$ cat config.mk
export PLATFORM = asap7
export DESIGN_NAME = iq_tx_framer
export DESIGN_NICKNAME = d
export VERILOG_FILES = /design/src/rtl/iq_tx_pkg.sv /design/src/rtl/sym_timer.sv /design/src/rtl/iq_tx_framer.sv
export SDC_FILE = /design/constraint.sdc
export NUM_CORES = 1
export LEC_CHECK = 0
export BUFFER_PORTS_ARGS = -buffer_cell BUFx2_ASAP7_75t_R
export CORE_MARGIN = 1
export CORE_UTILIZATION = 50
export CORNER = TC
export CTS_BUF_LIST = BUFx8_ASAP7_75t_R
export DETAILED_ROUTE_END_ITERATION = 10
export GPL_TIMING_DRIVEN = 0
export HOLD_SLACK_MARGIN = 15.0
export PLACE_DENSITY = 0.76
export SYNTH_ARGS = -nofsm -noshare
export SYNTH_HDL_FRONTEND = slang
export SYNTH_SLANG_ARGS = --single-unit
$ cat constraint.sdc
# times in ps, capacitances in fF
create_clock -name CLK -period 580 [get_ports CLK]
set_input_delay 0 -clock CLK [delete_from_list [all_inputs] [get_ports CLK]]
set_output_delay 0 -clock CLK [all_outputs]
set_load 1 [all_outputs]
$ cat src/rtl/iq_tx_pkg.sv
// Shared definitions for the IQ transmit burst framer: sample format,
// preamble amplitudes and the one-hot framer state encoding.
package iq_tx_pkg;

    localparam int SAMPLE_W = 11;

    typedef logic signed [SAMPLE_W-1:0] sample_t;

    localparam sample_t AMP_POS  = 11'sd8;
    localparam sample_t AMP_NEG  = -11'sd8;
    localparam sample_t AMP_ZERO = 11'sd0;

    typedef enum logic [3:0] {
        ST_IDLE = 4'b0001,
        ST_PRE  = 4'b0010,
        ST_DATA = 4'b0100,
        ST_TAIL = 4'b1000
    } state_t;

    // Preamble alternates +A / -A on I, starting with +A on symbol 0.
    function automatic sample_t preamble_i(input logic odd_sym);
        sample_t val;
        if (odd_sym) begin
            val = AMP_NEG;
        end else begin
            val = AMP_POS;
        end
        return val;
    endfunction

endpackage

$ cat src/rtl/sym_timer.sv
// Sample-within-symbol counter; runs only while enabled and flags the last
// sample of each symbol.
module sym_timer #(
    parameter int OSR = 8
) (
    input  logic                    clk,
    input  logic                    rst_n,
    input  logic                    run,
    output logic [$clog2(OSR)-1:0]  sc,
    output logic                    tick
);

    localparam int SC_W = $clog2(OSR);
    localparam logic [SC_W-1:0] SC_LAST = SC_W'(OSR - 1);
    localparam logic [SC_W-1:0] SC_ONE  = SC_W'(1);

    logic [SC_W-1:0] sc_q;
    logic [SC_W-1:0] sc_d;

    assign tick = run & (sc_q == SC_LAST);
    assign sc   = sc_q;

    // Next count: held at zero when stopped, wraps after the last sample.
    always_comb begin
        sc_d = sc_q;
        if (!run) begin
            sc_d = '0;
        end else if (tick) begin
            sc_d = '0;
        end else begin
            sc_d = sc_q + SC_ONE;
        end
    end

    // Counter register.
    always_ff @(posedge clk or negedge rst_n) begin
        if (!rst_n) begin
            sc_q <= '0;
        end else begin
            sc_q <= sc_d;
        end
    end

endmodule

$ cat src/rtl/iq_tx_framer.sv
// Burst framer: preamble, mapper data with zero-order hold to OSR samples,
// guard tail of zero symbols, then a done pulse.
module iq_tx_framer
    import iq_tx_pkg::*;
#(
    parameter int OSR           = 8,
    parameter int PRE_LEN       = 16,
    parameter int GUARD_LEN     = 4,
    parameter int PRIME_TIMEOUT = 4
) (
    input  logic                       CLK,
    input  logic                       RST,
    input  logic                       start,
    output logic                       sym_ce,
    input  logic signed [SAMPLE_W-1:0] in_xr,
    input  logic signed [SAMPLE_W-1:0] in_xi,
    input  logic                       in_valid,
    output logic signed [SAMPLE_W-1:0] out_i,
    output logic signed [SAMPLE_W-1:0] out_q,
    output logic                       out_valid,
    output logic                       sym_strobe,
    output logic                       busy,
    output logic                       done
);

    localparam int CNT_W = $clog2(PRE_LEN + GUARD_LEN + PRIME_TIMEOUT + 1);
    localparam logic [CNT_W-1:0] CNT_ONE    = CNT_W'(1);
    localparam logic [CNT_W-1:0] PRE_LAST   = CNT_W'(PRE_LEN - 1);
    localparam logic [CNT_W-1:0] GUARD_LAST = CNT_W'(GUARD_LEN - 1);
    localparam logic [CNT_W-1:0] TO_LAST    = CNT_W'(PRIME_TIMEOUT - 1);

    state_t             state_q;
    state_t             state_d;
    logic [CNT_W-1:0]   cnt_q;
    logic [CNT_W-1:0]   cnt_d;
    logic               seen_q;
    logic               seen_d;
    sample_t            sym_i_q;
    sample_t            sym_i_d;
    sample_t            sym_q_q;
    sample_t            sym_q_d;
    logic               done_q;
    logic               done_d;
    logic               sym_ce_s;
    logic               run_s;
    logic               tick_s;
    logic [$clog2(OSR)-1:0] sc_s;
    sample_t            in_i_s;
    sample_t            in_q_s;

    assign run_s  = (state_q != ST_IDLE);
    // An invalid mapper slot becomes a zero symbol rather than stale data.
    assign in_i_s = in_valid ? in_xr : AMP_ZERO;
    assign in_q_s = in_valid ? in_xi : AMP_ZERO;

    sym_timer #(
        .OSR (OSR)
    ) u_sym_timer (
        .clk   (CLK),
        .rst_n (RST),
        .run   (run_s),
        .sc    (sc_s),
        .tick  (tick_s)
    );

    // Burst sequencing, symbol selection and mapper handshake.
    always_comb begin
        state_d  = state_q;
        cnt_d    = cnt_q;
        seen_d   = seen_q;
        sym_i_d  = sym_i_q;
        sym_q_d  = sym_q_q;
        done_d   = 1'b0;
        sym_ce_s = 1'b0;
        case (state_q)
            ST_IDLE: begin
                cnt_d   = '0;
                sym_i_d = AMP_ZERO;
                sym_q_d = AMP_ZERO;
                if (start) begin
                    state_d = ST_PRE;
                    seen_d  = 1'b0;
                    sym_i_d = preamble_i(1'b0);
                end else begin
                    state_d = ST_IDLE;
                end
            end
            ST_PRE: begin
                if (tick_s && (cnt_q == PRE_LAST)) begin
                    // First mapper request; its answer arrives one symbol later.
                    sym_ce_s = 1'b1;
                    state_d  = ST_DATA;
                    cnt_d    = '0;
                    seen_d   = seen_q | in_valid;
                    sym_i_d  = in_i_s;
                    sym_q_d  = in_q_s;
                end else if (tick_s) begin
                    cnt_d   = cnt_q + CNT_ONE;
                    sym_i_d = preamble_i(cnt_d[0]);
                    sym_q_d = AMP_ZERO;
                end else begin
                    state_d = ST_PRE;
                end
            end
            ST_DATA: begin
                if (tick_s) begin
                    sym_ce_s = 1'b1;
                    seen_d   = seen_q | in_valid;
                    // cnt_q counts zero symbols already sent while nothing was seen.
                    if ((seen_q && !in_valid) || (!seen_q && (cnt_q >= TO_LAST))) begin
                        state_d = ST_TAIL;
                        cnt_d   = '0;
                        sym_i_d = AMP_ZERO;
                        sym_q_d = AMP_ZERO;
                    end else begin
                        sym_i_d = in_i_s;
                        sym_q_d = in_q_s;
                        if (cnt_q < TO_LAST) begin
                            cnt_d = cnt_q + CNT_ONE;
                        end else begin
                            cnt_d = cnt_q;
                        end
                    end
                end else begin
                    state_d = ST_DATA;
                end
            end
            ST_TAIL: begin
                sym_i_d = AMP_ZERO;
                sym_q_d = AMP_ZERO;
                if (tick_s && (cnt_q == GUARD_LAST)) begin
                    state_d = ST_IDLE;
                    cnt_d   = '0;
                    done_d  = 1'b1;
                end else if (tick_s) begin
                    cnt_d = cnt_q + CNT_ONE;
                end else begin
                    state_d = ST_TAIL;
                end
            end
            default: begin
                state_d = ST_IDLE;
                cnt_d   = '0;
                seen_d  = 1'b0;
                sym_i_d = AMP_ZERO;
                sym_q_d = AMP_ZERO;
            end
        endcase
    end

    // State and held-symbol registers; reset aborts any burst in progress.
    always_ff @(posedge CLK or negedge RST) begin
        if (!RST) begin
            state_q <= ST_IDLE;
            cnt_q   <= '0;
            seen_q  <= 1'b0;
            sym_i_q <= AMP_ZERO;
            sym_q_q <= AMP_ZERO;
            done_q  <= 1'b0;
        end else begin
            state_q <= state_d;
            cnt_q   <= cnt_d;
            seen_q  <= seen_d;
            sym_i_q <= sym_i_d;
            sym_q_q <= sym_q_d;
            done_q  <= done_d;
        end
    end

    assign out_i      = sym_i_q;
    assign out_q      = sym_q_q;
    assign busy       = run_s;
    assign out_valid  = run_s;
    assign sym_strobe = run_s & (sc_s == '0);
    assign sym_ce     = sym_ce_s;
    assign done       = done_q;

endmodule

# Word-level counts from Yosys, hierarchy flattened
# Index checks and enable logic that the tools add are counted.
[classes]
addsub = 2
mul = 0
div = 0
magnitude_cmp = 2
n_eq_ne = 16
n_shift = 0
n_mux = 40
bitwise = 4
reduce_logical = 12
[op_table]
columns = ["op", "count"]
rows = [
  ["11-bit 2-to-1 mux", 11],
  ["11-bit case mux with 3 select lines", 1],
  ["5-bit 2-to-1 mux", 6],
  ["4-bit 2-to-1 mux", 7],
  ["11-bit case mux with 2 select lines", 1],
  ["4-bit case mux with 4 select lines", 1],
  ["3-bit inequality test (second input constant)", 5],
  ["5-bit case mux with 3 select lines", 1],
  ["1-bit 2-to-1 mux", 7],
  ["3-bit 2-to-1 mux", 2],
  ["2-bit inequality test (second input constant)", 3],
  ["5-bit by 1-bit adder with 5-bit output (second input constant)", 1],
  ["5-bit by 2-bit equality test with 1-bit output (second input constant)", 1],
  ["5-bit by 4-bit equality test with 1-bit output (second input constant)", 1],
  ["5-bit by 2-bit greater-or-equal comparator with 1-bit output (second input constant)", 1],
  ["5-bit by 2-bit < comparator with 1-bit output (second input constant)", 1],
  ["4-bit by 1-bit equality test with 1-bit output (second input constant)", 1],
  ["4-bit by 2-bit equality test with 1-bit output (second input constant)", 1],
  ["4-bit by 3-bit equality test with 1-bit output (second input constant)", 1],
  ["4-bit equality test (second input constant)", 1],
  ["1-bit logical AND", 4],
  ["4-bit by 1-bit inequality test with 1-bit output (second input constant)", 1],
  ["1-bit case mux with 4 select lines", 1],
  ["2-bit AND reduction", 2],
  ["other kinds (12)", 14],
]
[word_totals]
reg_bits = 36
latch_bits = 0
ram_bits = 0
mem_bits_ro = 0
inputBits = 26
output_inout_bits = 27
elab_cells = 83
n_memories = 0

# Logic depth before layout (Yosys ltp)
# Gate-level depths: netlist of run 1.
[depth]
depth_word = 6
mapped_depth = 7
ltp_nobuf = 6

# Modules after synthesis
# From an unflattened synthesis of run 1, not the netlist that was laid out.
[unflattened]
hier_cells = 208
hier_area_um2 = 29.145
[by_module_without_submodules]
columns = ["mod", "instances", "cells_per_inst", "area_each_um2", "seq_area_each_um2"]
rows = [
  ["iq_tx_framer", 1, 194, 26.973, 12.510],
  ["sym_timer", 1, 14, 2.172, 1.137],
]

# Least setup slack after synthesis of run 1
# OpenSTA, ideal clock, no wires.
[synth_timing]
kind = "register to register"
from = "reg state_q[2]"
to = "reg sym_i_q[0], in the netlist out_i[0]"
setup_ps = 20.8
t_arrival_ps = 270.5
required_ps = 559.2
slack_ps = 288.7
stages_incl_launch_ff = 8
path_buffers = 2
period_less_slack_ps = 291.3
path_cell_list = "DFFASRHQNx1 BUFx12f INVx5 AND4x2 AO32x2 AND3x2 BUFx6f AO32x2"
[synth_between]
elab_chain_len = 5
word_cells_on_any_way = 11
cone_classes = "eq/ne (6); mux (2); bitwise (1); reduce/logical (2)"
[synth_lines]
columns = ["element", "line", "rtl"]
rows = [
  ["start: declaration", "iq_tx_framer.sv:32", "state_t state_q;"],
  ["start signal: assignment", "iq_tx_framer.sv:161", "state_q <= state_d;"],
  ["4-bit by 1-bit inequality test with 1-bit output", "iq_tx_framer.sv:51", "assign run_s = (state_q != ST_IDLE);"],
  ["1-bit AND", "sym_timer.sv:20", "assign tick = run & (sc_q == SC_LAST);"],
  ["1-bit logical AND", "iq_tx_framer.sv:89", "if (tick_s && (cnt_q == PRE_LAST)) begin"],
  ["11-bit 2-to-1 mux or 3-bit inequality test (tied branches)", "-", ""],
  ["11-bit case mux with 3 select lines or 2-bit AND reduction (tied branches)", "-", ""],
  ["end signal: assignment", "iq_tx_framer.sv:164", "sym_i_q <= sym_i_d;"],
  ["end: declaration", "iq_tx_framer.sv:38", "sample_t sym_i_q;"],
]
# Several ways; a longest one is shown, not always the timed one.
# A chain may end at the register's enable or synchronous reset.

# Final worst setup path of run 1
[layout_timing]
from = "reg state_q[1]"
to = "reg sym_q_q[3], in the netlist out_q[3]"
[layout_between]
elab_chain_len = 5
word_cells_on_any_way = 10
cone_classes = "eq/ne (5); mux (2); bitwise (1); reduce/logical (2)"
[layout_lines]
columns = ["element", "line", "rtl"]
rows = [
  ["4-bit by 1-bit inequality test with 1-bit output", "iq_tx_framer.sv:51", ""],
  ["1-bit AND", "sym_timer.sv:20", ""],
  ["1-bit logical AND", "iq_tx_framer.sv:89", ""],
  ["11-bit 2-to-1 mux or 3-bit inequality test (tied branches)", "-", ""],
  ["11-bit case mux with 2 select lines or 2-bit AND reduction (tied branches)", "-", ""],
  ["end signal: assignment", "iq_tx_framer.sv:165", "sym_q_q <= sym_q_d;"],
  ["end: declaration", "iq_tx_framer.sv:40", "sample_t sym_q_q;"],
]
# Several ways; a longest one is shown, not always the timed one.

==> summary.txt, run 1 <==
Run status
  • Status: finished clean

Worst setup path
  • Reg2reg setup slack: 244 ps
  • Crit-path max FO: 10
  • CP Launch Type: register
  • Register-to-Register Path Depth: 7
  • Crit path to: out_q[3]$_DFFE_PN0P_
  • Crit Path Category: register to register
  • CP endpoint kind: register
  • FF-to-FF Start: state_q[1]$_DFFE_PN0P_
  • Crit. Startpoint: state_q[1]$_DFFE_PN0P_
  • Critical Path RT: between 600 and 700 ps
  • Reg-to-reg endpoint: out_q[3]$_DFFE_PN0P_
  • Arrival time worst endpoint: approximately 370 ps

STA
  • Minimum clock period: about 340 ps
  • Unrepaired setup endpoints after global routing: no
  • Setup_tns: 0 ps
  • Slew of the pin with the lowest slew margin: between 150 and 200 ps
  • Max-slew violations: 0
  • Tcrit/Tclk final: 0.580
  • Final Hold Viols: 0
  • Final WS setup: around 240 ps
  • Peak Freq: approximately 3000 MHz
  • Clock Skew: approximately 2.1 ps
  • Final setup fails: 0
  • Relative slew slack: 0.501

Placement
  • DP HPWL: between 400 and 500 um
  • Pre-CTS setup slack: approximately 270 ps
  • IO Port Bufs: 52
  • Dpl cells: 346
  • GPL Wtd Cong: between 0.5 and 0.6

Yosys
  • Post-Synthesis Cells: 203
  • Ys async rst share: 1.00
  • Post-synthesis register bit count: 36
  • Sequential share of the synthesized area: 0.461
  • Leading area contributor after synthesis: DFFASRHQNx1
  • Largest family of logic cells by synthesized area: compound AO/OA/AOI/OAI gates
  • Most frequent cell after synthesis: DFFASRHQNx1
  • Top area cells in the synthesized netlist: DFFASRHQNx1 46%, AO32x2 4.9%, INVx1 4.9%
  • Compound-Gate Fraction of Synth Area: 0.248
  • Area share of xor/xnor cells in the synthesized design: 0.0325
  • Syn Area/Cell: ~0.15 um2
  • Share of the synthesized area in the top cell type: 0.461
  • Top_reg_cell synth: DFFASRHQNx1
  • Adder-Cell Fraction of Synth Area: 0
  • Post-Syn Area: ~30 um2
  • Ys Warns: 1
  • Post-synth top cells: 36 x DFFASRHQNx1, 33 x INVx1, 16 x NAND2x1, 13 x OA21x2
  • Synth unique cells: 36
  • Simple-Gate Fraction of Synth Area: 0.168

CTS
  • Number of buffers created by CTS: 5
  • Clk sinks: 36
  • Post-CTS setup buffer count: 0
  • H-tree depth: 2
  • CTS tree: done
  • Root buf cell: BUFx8
  • Clock-pin transition on the worst setup and hold timing paths: 15 ps
  • Worst skew pair latency: around 48 ps
  • Clock buffer depth: 2

GRT
  • Gr ovfl total: 0
  • Total GRT Usage: 0.0880
  • Grt peak-use layer: M2
  • Vias in the first global route: 2410
  • Largest net degree at the start of global routing: 36
  • M3 GRT Util: 0.179
  • M2 Resource Use GR: 0.195
  • First-pass GRT wire length: 1090 um
  • M4 Use GR: 0.0219

Power
  • Comb power frac: 0.412
  • Power Density: 5390 mW/mm2
  • Internal power: 146 uW
  • Sw frac: 0.362
  • Sequential power share: 0.330
  • Worst vdd ir: 0.00129 V
  • P_leak: approximately 35 nW
  • Share of total power in the clock network: 0.258
  • NetSw: a little over 80 uW

Detailed routing
  • First-iteration detailed-routing DRC count: 48
  • Vias: ~2600
  • M2 wire length: ~250 um
  • DR WL/cell: ~1.6 um
  • M4 WL: a little over 60 um
  • DRC Markers: 0
  • DRT Pass-1 Iters: 4
  • Final Routed Wirelength: 674 um
  • Post-route ant nets: 0
  • Vias/cell: roughly 6.2
  • Routed wl M3: 333 um

Layout
  • Finished Layout Cells: 420
  • Layout fillers: about 290
  • # diodes: 0
  • Area Growth Syn to Fin: 43.5%
  • Nets: slightly below 400
  • Layout cell share with drive strength beyond 1: 0.519
  • Final core utilization: 0.738

Die
  • CORE AREA: ~58 um2
  • Die Height: a little under 10 um
  • I/O pins: between 50 and 60
  • Die Wd: about 9.7 um
  • Rows: 28
  • Total die area: about 94 um2
  • Initial Utilization: 0.514

Min path
  • Worst min path class: input port to register

Flow run
  • MaxCap Viol Count: 0
routing by layer:
layer,up-vias,share of wire
M1,1000,-
M2,1388,0.37
M3,183,0.49
M4,36,0.092
M5,0,0.043
M6,0,0
M7,-,0
logic make-up (layout without fill, tap and decap cells):
group / count (synthesis) / count (layout)
AO/OA/AOI/OAI: 61 / 61
other: 1 / 36
buffers and inverters: 45 / 171
XOR/XNOR: 6 / 6
flip-flops: 36 / 36
AND/OR/NAND/NOR: 54 / 54
how the worst min path moves through the flow:
| stage | from | end | slack, ps | depth (start not counted) |
|---|---|---|---|---|
| CTS | in_xr[8] | out_i[8]$_DFFE_PN0P_ | 16 | 4 |
| floorplan | RST | state_q[0]$_DFFE_PN1P_ | -27 | 0 |
| global route | in_xr[8] | out_i[8]$_DFFE_PN0P_ | 17 | 4 |
| finish | in_xr[8] | out_i[8]$_DFFE_PN0P_ | 15 | 4 |
| global placement | in_xi[7] | out_q[7]$_DFFE_PN0P_ | 24 | 2 |
| detailed placement | in_xi[5] | out_q[5]$_DFFE_PN0P_ | 24 | 2 |
placed cells by master, fill, tap and decap left out, types with 4 or more instances in the layout:
| cell type | Yosys | layout |
|---|---|---|
| BUFx2 | 7 | 125 |
| DFFASRHQNx1 | 36 | 36 |
| TIEHIx1 | 1 | 36 |
| INVx1 | 33 | 33 |
| NAND2x1 | 16 | 16 |
| OA21x2 | 13 | 13 |
| AO32x2 | 11 | 11 |
| AO32x1 | 11 | 11 |
| AND3x1 | 8 | 8 |
| AO21x1 | 8 | 8 |
| AND2x2 | 7 | 7 |
| AND4x1 | 5 | 5 |
| NOR2x1 | 5 | 5 |
| OR3x1 | 5 | 5 |
| BUFx8 | 0 | 5 |
| OAI21x1 | 4 | 4 |
| XNOR2x2 | 4 | 4 |
| OA211x2 | 4 | 4 |
state kept, by name (all words and copies together), names as in the netlist:
register / count
out_q: 11
done: 1
state_q: 4
out_i: 11
seen_q: 1
cnt_q: 5
u_sym_timer.sc: 3
stage by stage:
stage	instance area (um2)	total power, mW	hold slack (ps)
4_1_cts	42.5	0.228	15.6
2_1_floorplan	31.1	0.142	-26.7
3_3_place_gp	36.6	0.163	24.0
5_1_grt	42.5	0.237	16.5
6_report	42.5	0.229	15.4
3_5_place_dp	36.6	0.163	24.3
critical path: stages, from the launching register on:
cell         delay, ps
DFFASRHQNx1         83
NAND2x1             27
OA31x2              45
AO32x2              48
AND3x2              41
BUFx6f              23
AO32x2              30
BUFx2               19
power by group through the flow:
stage / sequential, mW / combinational, mW / clock (mW)
floorplan: 0.0753 / 0.0665 / 0
global placement: 0.0765 / 0.0860 / 0
detailed placement: 0.0767 / 0.0864 / 0
CTS: 0.0755 / 0.0937 / 0.0592
global route: 0.0763 / 0.0990 / 0.0613
finish: 0.0755 / 0.0941 / 0.0590
final cells by class:
type	instances	area, um2	area share
tie cells	36	1.57	0.0371
repair buffers	118	8.60	0.203
multi-input cells	121	13.3	0.312
flip-flops and latches	36	13.6	0.321
inverters	34	1.55	0.0364
plain buffers	11	1.09	0.0258
clock inverters	3	0.219	0.00515
well taps	56	1.63	0.0385
clock buffers	5	0.875	0.0206
timing repair:
action                                  4_1_cts  5_1_grt
hold buffers                                 66        0
endpoints found under the setup margin        0        0
hold endpoints to repair                     62        0
gates resized for setup                       0        0
(Power assumes the default switching activity.)
==> run 2: changes to the inputs <==
--- a/config.mk
+++ b/config.mk
@@ -5,6 +5,7 @@
 export SDC_FILE = /design/constraint.sdc
 export NUM_CORES = 1
 export LEC_CHECK = 0
+export ABC_AREA = 1
 export BUFFER_PORTS_ARGS = -buffer_cell BUFx2_ASAP7_75t_R
 export CORE_MARGIN = 1
 export CORE_UTILIZATION = 50
@@ -13,7 +14,7 @@
 export DETAILED_ROUTE_END_ITERATION = 10
 export GPL_TIMING_DRIVEN = 0
 export HOLD_SLACK_MARGIN = 15.0
-export PLACE_DENSITY = 0.76
+export PLACE_DENSITY = 0.77
 export SYNTH_ARGS = -nofsm -noshare
 export SYNTH_HDL_FRONTEND = slang
 export SYNTH_SLANG_ARGS = --single-unit
==> constraint.sdc (replaced) <==
# times in ps, capacitances in fF
create_clock -name CLK -period 290 [get_ports CLK]
set_input_delay 0 -clock CLK [delete_from_list [all_inputs] [get_ports CLK]]
set_output_delay 0 -clock CLK [all_outputs]
set_load 1 [all_outputs]
==> summary.txt, run 2 <==
Layout
  • Finished Layout Cells: 483 (was 420)
  • Nets: 448 (was 389)
  • Layout fillers: 307 (was 287)
  • Commonest non-fill, non-tap cell in the layout: BUFx2 (unchanged)
  • Area Growth Syn to Fin: 41.9% (was 43.5%)
  • Fin area: 47.8 um2 (was 42.5 um2)
  • Commonest non-fill, non-tap cells in the layout: 121 x BUFx2, 44 x INVx1, 36 x NAND2x1, 36 x DFFASRHQNx1, 36 x TIEHIx1 (was 125 x BUFx2, 36 x DFFASRHQNx1, 36 x TIEHIx1, 33 x INVx1, 16 x NAND2x1)
  • Final core utilization: 0.724 (was 0.738)
  • Layout cell share with drive strength beyond 1: 0.452 (was 0.519)
  • # diodes: 0 (unchanged)

Detailed routing
  • Post-route ant nets: 0 (unchanged)
  • Vias/cell: 5.52 (was 6.21)
  • M2 wire length: 220 um (was 249 um)
  • First-iteration detailed-routing DRC count: 30 (was 48)
  • DR WL/cell: 1.43 um (was 1.60 um)
  • Routed wl M3: 366 um (was 333 um)
  • M4 WL: 70 um (was 62 um)
  • Final Routed Wirelength: 693 um (was 674 um)
  • DRC Markers: 0 (unchanged)
  • Vias: 2668 (was 2607)
  • DRT Pass-1 Iters: 2 (was 4)
  • Top sig layer: M5 (unchanged)

Die
  • Rows: 30 (was 28)
  • Initial Utilization: 0.510 (was 0.514)
  • Die Wd: 10.2 um (was 9.69 um)
  • Die Height: 10.2 um (was 9.69 um)
  • I/O pins: 53 (unchanged)
  • CORE AREA: 66.0 um2 (was 57.6 um2)
  • Total die area: 104 um2 (was 94.0 um2)

Yosys
  • Top area cells in the synthesized netlist: DFFASRHQNx1 41%, NAND2x1 9.6%, OAI21x1 9.0% (was DFFASRHQNx1 46%, AO32x2 4.9%, INVx1 4.9%)
  • Post-Synthesis Cells: 254 (was 203)
  • Post-Syn Area: 33.7 um2 (was 29.6 um2)
  • Sequential share of the synthesized area: 0.405 (was 0.461)
  • Ys Warns: 1 (unchanged)
  • Most frequent cell after synthesis: INVx1 (was DFFASRHQNx1)
  • Top_reg_cell synth: DFFASRHQNx1 (unchanged)
  • Post-synthesis register bit count: 36 (unchanged)
  • Ys async rst share: 1.00 (unchanged)
  • Syn Area/Cell: 0.133 um2 (was 0.146 um2)
  • Leading area contributor after synthesis: DFFASRHQNx1 (unchanged)
  • Post-synth top cells: 45 x INVx1, 37 x NAND2x1, 36 x DFFASRHQNx1, 26 x OAI21x1, 19 x AND2x2 (was 36 x DFFASRHQNx1, 33 x INVx1, 16 x NAND2x1, 13 x OA21x2)
  • Synth unique cells: 30 (was 36)
  • Share of the synthesized area in the top cell type: 0.405 (was 0.461)

GRT
  • Total GRT Usage: 0.0864 (was 0.0880)
  • First-pass GRT wire length: 1150 um (was 1090 um)
  • Vias in the first global route: 2640 (was 2410)
  • Largest net degree at the start of global routing: 36 (unchanged)
  • Gr ovfl total: 0 (unchanged)

STA
  • Relative slew slack: 0.516 (was 0.501)
  • Peak Freq: 3520 MHz (was 2970 MHz)
  • Hold WS: 17.5 ps (was 15.4 ps)
  • Unrepaired setup endpoints after global routing: yes (was no)
  • Final setup fails: 0 (unchanged)
  • Minimum clock period: 284 ps (was 336 ps)
  • Max-slew violations: 0 (unchanged)
  • Slew of the pin with the lowest slew margin: 155 ps (was 160 ps)
  • Final Hold Viols: 0 (unchanged)
  • Tcrit/Tclk final: 0.979 (was 0.580)
  • Clock Skew: 2.12 ps (was 2.08 ps)

Flow run
  • MaxCap Viol Count: 0 (unchanged)

Worst setup path
  • Crit Path Category: register to register (unchanged)
  • Arrival time worst endpoint: 316 ps (was 368 ps)
  • Critical Path RT: 322 ps (was 612 ps)
  • CP Launch Type: register (unchanged)
  • Crit-path max FO: 10 (unchanged)
  • CP endpoint kind: register (unchanged)

CTS
  • Root buf cell: BUFx8 (unchanged)
  • H-tree depth: 2 (unchanged)
  • Number of buffers created by CTS: 5 (unchanged)
  • Worst skew pair latency: 47 ps (was 48 ps)
  • Clock-pin transition on the worst setup and hold timing paths: 16 ps (was 15 ps)
  • Clock buffer depth: 2 (unchanged)
  • Clk sinks: 36 (unchanged)
  • CTS tree: done (unchanged)

Run status
  • Status: finished clean (unchanged)

Placement
  • DP HPWL: 459 um (was 424 um)
  • Dpl cell area: 40.8 um2 (was 36.6 um2)
  • IO Port Bufs: 52 (unchanged)
  • Dpl cells: 401 (was 346)
  • GPL Wtd Cong: 0.516 (was 0.540)

Power
  • Power Density: 10600 mW/mm2 (was 5390 mW/mm2)
  • P_leak: 38.3 nW (was 34.9 nW)
  • Worst vdd ir: 0.00365 V (was 0.00129 V)

Min path
  • Worst min path class: input port to register (unchanged)
## run 2: layout make-up
class                      instances  area [um2]  share of cell area
tap                               60        1.75              0.0366
multi-input combinational        157        17.2               0.359
timing repair buffer             126        9.29               0.194
clock buffer                       5       0.875              0.0183
tie                               36        1.57              0.0329
sequential                        36        13.6               0.286
buffer                             8       0.846              0.0177
inverter                          52        2.43              0.0509
clock inverter                     3       0.219             0.00458
## run 2: through the flow
step	power (mW)	setup WS, ps	TNS, ps
finish	0.506	5.97	0
global route	0.525	-3.48	-4.74
CTS	0.501	0.442	0
detailed placement	0.361	-11.5	-73.3
global placement	0.359	-9.95	-59.3
floorplan	0.315	9.18	0
## run 2: cell families after synthesis
family | after synthesis | synth area share
DFF | 36 | 0.405
AOI/OAI and AO/OA | 57 | 0.190
and+or+nand+nor | 96 | 0.289
xor gates and xnor gates | 4 | 0.0190
buffers and inverters | 60 | 0.0952
other | 1 | 0.00130
## run 2: routing by layer
metal / GRT usage / vias up
M1: - / 1073
M7: 0 / -
M2: 0.167 / 1418
M5: 0.0292 / 0
M6: 0 / 0
M4: 0.0276 / 35
M3: 0.195 / 142
## run 2: critical path: stages, from the launching register on
cell         delay (ps)
DFFASRHQNx1          74
NAND2x2              29
OAI21x1              29
BUFx6f               34
OAI21x1              23
NAND2x2              22
OAI21x1              25
NOR2x1               20
NOR2x2               11
## run 2: final timing paths
check	from	endpoint	slack, ps	cells past startpoint
min in group asynchronous	RST	state_q[0]$_DFFE_PN1P_	23	6
min	in_xi[8]	out_q[8]$_DFFE_PN0P_	18	6
max in group asynchronous	RST	done$_DFF_PN0_	198	6
max	state_q[3]$_DFFE_PN0P_	state_q[3]$_DFFE_PN0P_	6	8
min reg2reg	out_i[0]$_DFFE_PN0P_	out_i[0]$_DFFE_PN0P_	58	1
max reg2reg	state_q[3]$_DFFE_PN0P_	state_q[3]$_DFFE_PN0P_	6	8
## run 2: what timing repair did
action | CTS | global route
gates resized for setup | 0 | 8
setup buffers | 5 | 2
endpoints found under the hold margin | 61 | 0
hold buffers | 67 | 0
pin swaps | 1 | 4
endpoints found under the setup margin | 14 | 20
## run 2: power by group
group,internal [mW],leakage (nW),switching (mW),total [mW]
sequential,0.132,5.34,0.0204,0.153
clock,0.0626,1.42,0.0545,0.117
combinational,0.109,31.5,0.127,0.236
total,0.304,38.3,0.202,0.506
